File: src/rtl/mem_access_unit.sv
`default_nettype none
// ============================================================================
// Module   : mem_access_unit
// Purpose  : CPU-side initiator for the 8-bit data port of the on-chip
//            dual-port memory. Takes byte / 16-bit word load and store
//            requests over a valid/ready handshake, splits them into byte
//            accesses (little-endian, second byte at addr+1 with 16-bit
//            wrap), and returns load data plus a one-cycle completion pulse.
// Ports    : clock, reset         - clock, synchronous active-high reset
//            req_valid/req_ready  - request handshake (ready only in IDLE)
//            req_write, req_size  - store/load, byte/word
//            req_signed           - sign-extend byte loads
//            req_addr, req_wdata  - byte address, store data
//            resp_valid           - completion pulse (loads and stores)
//            resp_rdata           - last load result, held between loads
//            mem_addr, mem_wdata,
//            mem_write, mem_rdata - memory data port (outputs registered)
// Revision : 1.0 - initial release
// ============================================================================
module mem_access_unit (
    input  logic        clock,
    input  logic        reset,
    input  logic        req_valid,
    output logic        req_ready,
    input  logic        req_write,
    input  logic        req_size,
    input  logic        req_signed,
    input  logic [15:0] req_addr,
    input  logic [15:0] req_wdata,
    output logic        resp_valid,
    output logic [15:0] resp_rdata,
    output logic [15:0] mem_addr,
    output logic [7:0]  mem_wdata,
    output logic        mem_write,
    input  logic [7:0]  mem_rdata
);

    localparam logic [2:0] c_st_idle      = 3'd0;
    localparam logic [2:0] c_st_rd_addr   = 3'd1;
    localparam logic [2:0] c_st_rd_data   = 3'd2;
    localparam logic [2:0] c_st_wr_setup  = 3'd3;
    localparam logic [2:0] c_st_wr_strobe = 3'd4;
    localparam logic [2:0] c_st_wr_commit = 3'd5;

    logic [2:0]  r_state;
    logic        r_idx;
    logic        r_size;
    logic        r_signed;
    logic [15:0] r_wdata;
    logic [7:0]  r_rdata_lo;
    logic [15:0] r_mem_addr;
    logic [7:0]  r_mem_wdata;
    logic        r_mem_write;
    logic        r_resp_valid;
    logic [15:0] r_resp_rdata;

    logic        w_accept;
    logic        w_second_byte;
    logic [15:0] w_addr_inc;
    logic [7:0]  w_ext;

    assign req_ready     = (r_state == c_st_idle);
    assign w_accept      = req_valid && req_ready;
    // A word needs a second pass only after its low byte (idx 0).
    assign w_second_byte = r_size && !r_idx;
    // 16-bit add wraps 0xFFFF -> 0x0000 naturally.
    assign w_addr_inc    = r_mem_addr + 16'd1;
    assign w_ext         = (r_signed && mem_rdata[7]) ? 8'hFF : 8'h00;

    always_ff @(posedge clock) begin
        if (reset) begin
            r_state      <= c_st_idle;
            r_idx        <= 1'b0;
            r_size       <= 1'b0;
            r_signed     <= 1'b0;
            r_wdata      <= 16'h0000;
            r_rdata_lo   <= 8'h00;
            r_mem_addr   <= 16'h0000;
            r_mem_wdata  <= 8'h00;
            r_mem_write  <= 1'b0;
            r_resp_valid <= 1'b0;
            r_resp_rdata <= 16'h0000;
        end else begin
            // Strobe and completion are single-cycle unless a state re-asserts them.
            r_mem_write  <= 1'b0;
            r_resp_valid <= 1'b0;

            case (r_state)
                c_st_idle: begin
                    if (w_accept) begin
                        r_mem_addr <= req_addr;
                        r_idx      <= 1'b0;
                        r_size     <= req_size;
                        r_signed   <= req_signed;
                        r_wdata    <= req_wdata;
                        r_state    <= req_write ? c_st_wr_setup : c_st_rd_addr;
                    end
                end

                c_st_rd_addr: begin
                    // Address has been on the port one cycle; data arrives next.
                    r_state <= c_st_rd_data;
                end

                c_st_rd_data: begin
                    if (w_second_byte) begin
                        r_rdata_lo <= mem_rdata;
                        r_idx      <= 1'b1;
                        r_mem_addr <= w_addr_inc;
                        r_state    <= c_st_rd_addr;
                    end else begin
                        r_resp_valid <= 1'b1;
                        r_resp_rdata <= r_size ? {mem_rdata, r_rdata_lo}
                                               : {w_ext, mem_rdata};
                        r_state      <= c_st_idle;
                    end
                end

                c_st_wr_setup: begin
                    r_mem_wdata <= r_idx ? r_wdata[15:8] : r_wdata[7:0];
                    r_mem_write <= 1'b1;
                    r_state     <= c_st_wr_strobe;
                end

                c_st_wr_strobe: begin
                    // mem_write falls via the default; address stays put for COMMIT.
                    r_state <= c_st_wr_commit;
                end

                c_st_wr_commit: begin
                    if (w_second_byte) begin
                        r_idx      <= 1'b1;
                        r_mem_addr <= w_addr_inc;
                        r_state    <= c_st_wr_setup;
                    end else begin
                        r_resp_valid <= 1'b1;
                        r_state      <= c_st_idle;
                    end
                end

                default: begin
                    r_state <= c_st_idle;
                end
            endcase
        end
    end

    assign mem_addr   = r_mem_addr;
    assign mem_wdata  = r_mem_wdata;
    assign mem_write  = r_mem_write;
    assign resp_valid = r_resp_valid;
    assign resp_rdata = r_resp_rdata;

endmodule
`default_nettype wire

File: config.mk
export PLATFORM = asap7
export DESIGN_NAME = mem_access_unit
export DESIGN_NICKNAME = d
export VERILOG_FILES = /design/src/rtl/mem_access_unit.sv
export SDC_FILE = /design/constraint.sdc
export NUM_CORES = 1
export LEC_CHECK = 0
export ABC_AREA = 1
export BUFFER_PORTS_ARGS = -buffer_cell BUFx4_ASAP7_75t_R
export CORE_MARGIN = 1.2
export CORE_UTILIZATION = 60
export CORNER = BC
export CTS_CLUSTER_DIAMETER = 30
export CTS_CLUSTER_SIZE = 24
export DETAILED_ROUTE_END_ITERATION = 7
export PLACE_DENSITY = 0.89
export SLEW_MARGIN = 20
export SYNTH_ARGS = -nofsm -noshare
export SYNTH_HDL_FRONTEND = slang
export SYNTH_SLANG_ARGS = --single-unit
export TNS_END_PERCENT = 100
File: constraint.sdc
# times in ps, capacitances in fF
create_clock -name clock -period 306 [get_ports clock]
set_input_delay 15.3 -clock clock [delete_from_list [all_inputs] [get_ports clock]]
set_output_delay 15.3 -clock clock [all_outputs]
set_load 0.5 [all_outputs]
==> results of run 1 <==
==> metrics by stage <==
stage | cell area, µm² | util, % | total power, mW | hold slack, ps | instances
detailed placement | 66.7 | 72.7 | 1.25 | 37.8 | 608
floorplan | 57.6 | - | 1.12 | 20.9 | 470
global placement | 66.7 | 72.7 | 1.24 | 37.7 | 608
finish | 71.4 | 77.7 | 1.51 | 1.07 | 661
CTS | 71.3 | 77.6 | 1.52 | 0.633 | 660
global route | 71.4 | 77.7 | 1.56 | 0.557 | 661
==> registers in the layout (all words and copies together), names as in the netlist <==
name / flops
mem_addr: 16
r_wdata: 16
resp_rdata: 16
mem_wdata: 8
r_rdata_lo: 8
r_state: 3
mem_write: 1
r_idx: 1
r_signed: 1
r_size: 1
resp_valid: 1
==> report_power, final <==
group / switching, mW / internal, mW
Sequential: 0.0709 / 0.486
Clock: 0.126 / 0.146
Combinational: 0.361 / 0.324
Total: 0.558 / 0.957
==> path summary, 6_finish.rpt <==
path	end	startpoint	depth (start not counted)	slack (ps)
setup / recovery	mem_addr[13]	r_state[2]	7	66
hold / removal	mem_addr[6]	req_addr[6]	5	1
setup reg to reg	mem_addr[13]	r_state[2]	7	66
hold reg to reg	resp_rdata[5]	resp_rdata[5]	2	46
==> kinds of logic (layout without fill, tap and decap cells) <==
group | after synthesis | count (layout) | synth area share [%]
AOI/OAI and AO/OA | 156 | 156 | 28.8
xor gates and xnor gates | 6 | 6 | 1.67
buffers and inverters | 92 | 213 | 9.51
DFF | 72 | 72 | 36.4
and+or+nand+nor | 144 | 144 | 23.6
==> metal layers <==
| layer | wire length (µm) | vias up | global-route usage (%) |
|---|---|---|---|
| M7 | 0 | - | 0 |
| M6 | 0 | 0 | 0 |
| M5 | 49 | 0 | 3.21 |
| M4 | 116 | 58 | 3.22 |
| M3 | 563 | 256 | 19.4 |
| M2 | 427 | 2280 | 21.8 |
| M1 | - | 1742 | - |
==> cell usage in the layout (no fill, tap or decap) <==
| cell | instances |
|---|---|
| BUFx3 | 7 |
| AND2x2 | 8 |
| BUFx24 | 1 |
| INVx2 | 5 |
| AO32x1 | 1 |
| OAI21x1 | 14 |
| NAND3x2 | 2 |
| BUFx2 | 48 |
| BUFx4f | 2 |
| AO21x1 | 32 |
| NOR2x1 | 45 |
| OR2x2 | 2 |
| OA21x2 | 54 |
| NOR3x1 | 1 |
| NAND2x1 | 72 |
| AOI21x1 | 36 |
| OA211x2 | 17 |
| NAND3x1 | 4 |
| XOR2x2 | 6 |
| AND3x1 | 6 |
| INVx3 | 1 |
| BUFx12 | 2 |
| AOI211x1 | 2 |
| DFFHQNx1 | 72 |
| BUFx4 | 88 |
| INVx1 | 59 |
| NOR2x2 | 4 |
==> area by class of cell <==
type | count | area (µm²)
repair buffers | 133 | 12.4
inverters | 65 | 2.95
flip-flops and latches | 72 | 21.0
fillers | 472 | 20.5
well taps | 70 | 2.04
multi-input cells | 306 | 31.2
clock buffers | 15 | 1.87
==> tightest hold or removal path, stage by stage <==
cell and delay [ps]:
BUFx4 16, NAND2x1 9, OAI21x1 6, NAND2x1 8, AOI21x1 7
==> results.toml, run 1 <==
[outcome]
status = "finished clean"

[logic_synthesis]
synth_commonest_cells = "DFFHQNx1, NAND2x1, INVx1"
synth-seq-cells = 72
ys_types = 24
netlist_area_um2 = 57.6
yosys.area.top_type_share_pct = 36.4
synthTopCellsByArea = "DFFHQNx1, NAND2x1, OA21x2"
ys_async_sr_fraction_pct = 0
synth.largest_area_cell = "DFFHQNx1"
syn_area_per_cell_um2 = 0.123
seq_area_frac_synth_pct = 36.4
yosys_most_used_dff = "DFFHQNx1"
ys.warnings.count = 1
syn-num-nets = 516
synthCells = 470

[floorplanning]
fp.dieW_um = 12.2
rows = 35
initial_core_util_pct = 62.7
dieArea_um2 = 149
ios = 89
core_um2 = 91.9
fp.dieH_um = 12.2

[timing]
slew_viol_final = 0
worst_slack_ps = 65.6
rsz0062_at_grt = "no"
layout_min_cycle_time_ps = 240
finalSetupViolations = 0
relSlewSlack_pct = 65.6
clock_skew_ps = 4.53
hold_viol = 0
final.setup.tns_ps = 0
fin_crit_sh_pct = 78.6
fmax_mhz = 4160
worst_pin_slew_ps = 110

[setup_path]
worst_ep_arrival_time_ps = 274
crit_path_end_kind = "flip-flop"
path_delay_family = "simple AND/OR/NAND/NOR gates"
cpMaxStageDelayCell = "DFFHQNx1"
worstPathCellList = "NAND2x1 > NOR2x1 > OAI21x1 > NAND3x2 > NOR2x1 > NAND2x1 > AOI21x1"
cp_max_fo = 26
cp_slowest_stage_delay_ps = 69
worstPathRequired_ps = 340
path_class = "flip-flop to flip-flop"
critPathBufInv = 0
cp-start-kind = "flip-flop"

[cts]
tritoncts = "done"
insertion_delay_ps = 47
htreeDepth = 3
clk_pin_slew_ps = 27
cts_setup_buffers = 0
cts_hold_buf = 37
cts_resized = 0
clock-sinks = 72
cts_root_buf = "BUFx2"
clockBufferDepth = 2
cts-buffers-inserted = 9

[grt]
grt_max_degree = 33
grt_overflow_total = 0
grt_pass1_wl_mm = 1.95
grt_pass1_vias = 4251
gr-usage-all-layers_pct = 9.77

[detailed_routing]
totalWireLength_mm = 1.16
vias = 4336
avgRoutedWirePerCell_um = 1.75
drt_iter0_markers = 149
first_pass_iters = 3
remaining_drc_errors = 0
drtAntennaViolNets = 0
viasPerCell = 6.56

[hold_path]
hold_class = "input port to flip-flop"

[flow_run]
drv_cap = 0

[pwr]
total_leakage_power_nw = 44.7
power_density_nw_per_um2 = 21200
vdd_drop_max_mv = 7.04

[finish]
diodes = 0
drive_above_1_share_pct = 41.8
syn_to_final_growth_pct = 23.8
final_nets = 633

[place]
place_ws_ps = 73.2
io_buffers = 88
hpwl_um = 828
gp_congestion = 0.562
Note: power is estimated with default switching activity, not from simulation.
==> run 2: changes to the inputs <==
Settings changed: CORE_UTILIZATION 60 to 56, PLACE_DENSITY 0.89 to 0.84.
Clock period 306 ps to 230 ps, I/O delays scaled along.
==> run 2 against run 1 <==
Net effect: sequential cell count unchanged; sequential power up 32%; die area up 5.7%; register-to-register slack worse by 46 ps; utilization down 3.7 points; critical path depth down 3; sequential share of layout area down 1.2 points; hold slack better by 2.0 ps; wire length up 4.1%; critical path type is now flip-flop to primary output.
==> results.toml, run 2 (synthesis gave the netlist of run 1 again) <==
[setup_path]
cp-start-kind = "flip-flop"
crit_path_end_kind = "primary output"
path_class = "flip-flop to primary output"
r2r_slack_ps = 19
cp_max_fo = 10
worstPathRequired_ps = 219
cp_slowest_stage_delay_ps = 61
worstPathCellList = "NAND3x2 > BUFx3 > INVx2 > BUFx4"
cpMaxStageDelayCell = "DFFHQNx2"
worst_ep_arrival_time_ps = 210

[floorplanning]
core_um2 = 101
initial_core_util_pct = 57.1
fp.dieH_um = 12.5
ios = 89
rows = 37
dieArea_um2 = 157
fp.dieW_um = 12.5

[cts]
tritoncts = "done"
insertion_delay_ps = 48
cts_root_buf = "BUFx2"
cts-buffers-inserted = 9
htreeDepth = 3
clk_pin_slew_ps = 29
clock-sinks = 72
clockBufferDepth = 2

[timing]
relSlewSlack_pct = 72.5
worst_slack_ps = 8.73
hold_viol = 0
hold_ws_ps = 3.06
slew_viol_final = 0
worst_pin_slew_ps = 88.1
layout_min_cycle_time_ps = 221
finalSetupViolations = 0
clock_skew_ps = 3.76
fmax_mhz = 4520
fin_crit_sh_pct = 96.2

[pwr]
intPower_mw = 1.29
switching_share_pct = 37.2
power_frac_comb_pct = 46.5
total_leakage_power_nw = 47.2
p_clk_share_pct = 17.4
p_total_mw = 2.05
p_seq_share_pct = 36.1
p_sw_mw = 0.762
vdd_drop_max_mv = 11.2
power_density_nw_per_um2 = 27400

[detailed_routing]
vias = 4472
avgRoutedWirePerCell_um = 1.71
totalWireLength_mm = 1.20
drt_iter0_markers = 72
viasPerCell = 6.33
drtAntennaViolNets = 0
remaining_drc_errors = 0
first_pass_iters = 3

[finish]
diodes = 0
final_nets = 673
syn_to_final_growth_pct = 29.5
design_area_um2 = 74.6
instances_no_fill = 706
final_cell_mix = "BUFx4, BUFx2, NAND2x1"
mostFrequentLayoutCell = "BUFx4"
drive_above_1_share_pct = 46.0

[grt]
grt_pass1_vias = 4392
grt_overflow_total = 0
grt_pass1_wl_mm = 1.96
grt_max_degree = 32
gr-usage-all-layers_pct = 9.21

[place]
placed_area_um2 = 67.4
io_buffers = 88
gp_congestion = 0.550
place_ws_ps = 16.6
hpwl_um = 855
place_inst = 618

[hold_path]
hold_class = "input port to flip-flop"

[outcome]
status = "finished clean"

[flow_run]
drv_cap = 0
## run 2: cell type report
class	instances	area, µm²
inverters	65	2.95
fillers	486	26.2
repair buffers	173	15.5
clock inverters	2	0.175
clock buffers	14	1.68
flip-flops and latches	72	21.0
well taps	74	2.16
multi-input cells	306	31.2
## run 2: power groups by stage
stage	logic, mW	registers (mW)	clock network [mW]
2_1_floorplan	0.752	0.734	0
3_5_place_dp	0.912	0.761	0
5_1_grt	0.996	0.745	0.371
3_3_place_gp	0.901	0.758	0
6_report	0.952	0.738	0.356
4_1_cts	0.936	0.741	0.356
## run 2: per-layer routing
layer  vias up  track usage [%]  wire length (µm)
M5           0             3.13                44
M2        2350             19.5               460
M6           0                0                 0
M1        1823                -                 -
M7           -                0                 0
M4          56             2.74               106
M3         243             19.3               593
## run 2: final timing paths
| path | start | to | cells past startpoint |
|---|---|---|---|
| worst min register to register | resp_rdata[6] | resp_rdata[6] | 2 |
| worst max register to register | r_state[2] | mem_addr[13] | 8 |
| worst min-delay path | req_addr[9] | mem_addr[9] | 4 |
| worst max-delay path | r_state[2] | req_ready | 4 |
## run 2: worst max-delay path, delay by kind of cell, from the launching register on
kind,cells,cell delay (ps)
buffers and inverters,3,74
DFF,1,61
and+or+nand+nor,1,26
## run 2: repair_timing
action                                 4_1_cts  5_1_grt
setup endpoints to repair                    1        1
resized for setup                            1        2
hold buffers                                58       10
setup buffers                                0        4
endpoints found under the hold margin       55       10
## run 2: metrics by stage
step | setup TNS [ps] | util (%)
after floorplan | 0 | -
after global placement | 0 | 66.8
after detailed placement | 0 | 66.8
after CTS | 0 | 72.9
after global routing | -0.0152 | 74.0
final | 0 | 74.0
==> run 3: changes to the inputs <==
Settings changed: CORE_ASPECT_RATIO set to 0.75, CORE_UTILIZATION 56 to 45, CTS_CLUSTER_DIAMETER 30 to not set, PLACE_DENSITY 0.84 to 0.7.
==> run 3 against run 2 <==
Net effect: wire length down 2.8%; final cell count down 2.3%; clock power down 5%; register-to-register slack worse by 8 ps; worst setup slack better by 2.1 ps; critical path depth unchanged; sequential power about the same; clock-buffer cell count down 3; utilization down 14 points; global-route usage down 1.5 points; non-clock buffer count down 11; cell area down 1.4%; highest routed layer unchanged.
==> results.toml, run 3 (synthesis gave the netlist of run 1 again) <==
[outcome]
status = "finished clean"

[detailed_routing]
avgRoutedWirePerCell_um = 1.70
first_pass_iters = 3
route.m4.wl_um = 84
wl_m3_um = 519
drt_iter0_markers = 92
totalWireLength_mm = 1.17
wl_m2_um = 505
viasPerCell = 6.24
remaining_drc_errors = 0
drtAntennaViolNets = 0
vias = 4307

[cts]
cts-buffers-inserted = 9
clock-sinks = 72
cts_root_buf = "BUFx4"
tritoncts = "done"
clk_pin_slew_ps = 18
insertion_delay_ps = 47
cts_setup_buffers = 0
htreeDepth = 3
clockBufferDepth = 2

[timing]
hold_ws_ps = 2.57
slew_viol_final = 0
fin_crit_sh_pct = 95.3
finalSetupViolations = 0
fmax_mhz = 4560
relSlewSlack_pct = 77.6
hold_viol = 0
rsz0062_at_grt = "no"
clock_skew_ps = 3.25
layout_min_cycle_time_ps = 219
final.setup.tns_ps = 0
worst_pin_slew_ps = 71.7

[grt]
grt_max_degree = 42
gr-usage-all-layers_pct = 7.72
grt_overflow_total = 0
grt_pass1_wl_mm = 1.92
grt_pass1_vias = 4176

[hold_path]
whs_path_depth = 3
hold_class = "input port to flip-flop"

[pwr]
p_sw_mw = 0.753
intPower_mw = 1.27
power_density_nw_per_um2 = 27500
vdd_drop_max_mv = 6.71
power_frac_comb_pct = 46.7
total_leakage_power_nw = 46.4
p_total_mw = 2.02
switching_share_pct = 37.3
p_clk_share_pct = 16.7
p_seq_share_pct = 36.6

[setup_path]
cp_slowest_stage_delay_ps = 58
path_class = "flip-flop to primary output"
cp_max_fo = 10
cpMaxStageDelayCell = "DFFHQNx2"
crit_path_end_kind = "primary output"
reg2reg_depth = 9
crit-reg2reg-launch = "r_state[0]"
reg2reg_to = "mem_addr[15]"
cp-start-kind = "flip-flop"
worstPathRequired_ps = 219
cp-endpoint = "req_ready"
worstPathCellList = "NAND3x2 > INVx3 > BUFx3 > BUFx4"
crit_path_start = "r_state[0]"
r2r_slack_ps = 12
worst_ep_arrival_time_ps = 208

[finish]
design_area_um2 = 73.6
mostFrequentLayoutCell = "BUFx4"
final_cell_mix = "BUFx4, NAND2x1, DFFHQNx1"
diodes = 0
drive_above_1_share_pct = 45.0
syn_to_final_growth_pct = 27.6
final_nets = 662
instances_no_fill = 690

[place]
place_inst = 613
placed_area_um2 = 67.3
io_buffers = 88
hpwl_um = 828
gp_congestion = 0.525

[flow_run]
drv_cap = 0

[floorplanning]
core_um2 = 123
rows = 35
dieArea_um2 = 189
initial_core_util_pct = 46.9
fp.dieH_um = 12.2
ios = 89
fp.dieW_um = 15.5
## run 3: area by class of cell
| class | instances | area, µm² |
|---|---|---|
| fillers | 672 | 49.4 |
| clock buffers | 11 | 1.39 |
| clock inverters | 4 | 0.321 |
| well taps | 70 | 2.04 |
| repair buffers | 162 | 14.7 |
| inverters | 65 | 2.96 |
| multi-input cells | 306 | 31.2 |
| flip-flops and latches | 72 | 21.0 |
## run 3: timing repair
action	4_1_cts	5_1_grt
hold endpoints to repair	57	8
gates resized for setup	1	3
endpoints found under the setup margin	1	3
hold buffers	54	8
gates cloned	0	0
pin swaps	0	0
## run 3: critical path: cells and delay by family (launching register included)
kind	cells	cell delay (ps)
simple gates	1	33
flops	1	58
buf+inv	3	66
## run 3: per-stage QoR
step	setup slack, ps	util, %
final	10.8	59.8
after global routing	3.35	59.8
after CTS	1.64	59.3
after detailed placement	20.8	54.7
after global placement	23.8	54.7
after floorplan	44.0	-
## run 3: power by group through the flow
stage / logic [mW] / registers, mW / clock network [mW]
2_1_floorplan: 0.752 / 0.734 / 0
5_1_grt: 0.990 / 0.747 / 0.355
6_report: 0.943 / 0.740 / 0.338
3_3_place_gp: 0.913 / 0.757 / 0
3_5_place_dp: 0.918 / 0.757 / 0
4_1_cts: 0.944 / 0.740 / 0.341
## run 3: how the worst min path moves through the flow
stage	start	endpoint
floorplan	req_wdata[0]	r_wdata[0]
global placement	req_wdata[1]	r_wdata[1]
detailed placement	req_wdata[3]	r_wdata[3]
CTS	req_wdata[14]	r_wdata[14]
global route	mem_rdata[6]	r_rdata_lo[6]
finish	mem_rdata[1]	r_rdata_lo[1]
## run 3: metal layers
layer	GRT usage, %	vias up	part of all wire, %
M1	-	1800	-
M4	3.14	59	7.2
M5	2.59	0	5.2
M2	17.8	2256	43
M7	0	-	0
M6	0	0	0
M3	14.3	192	44
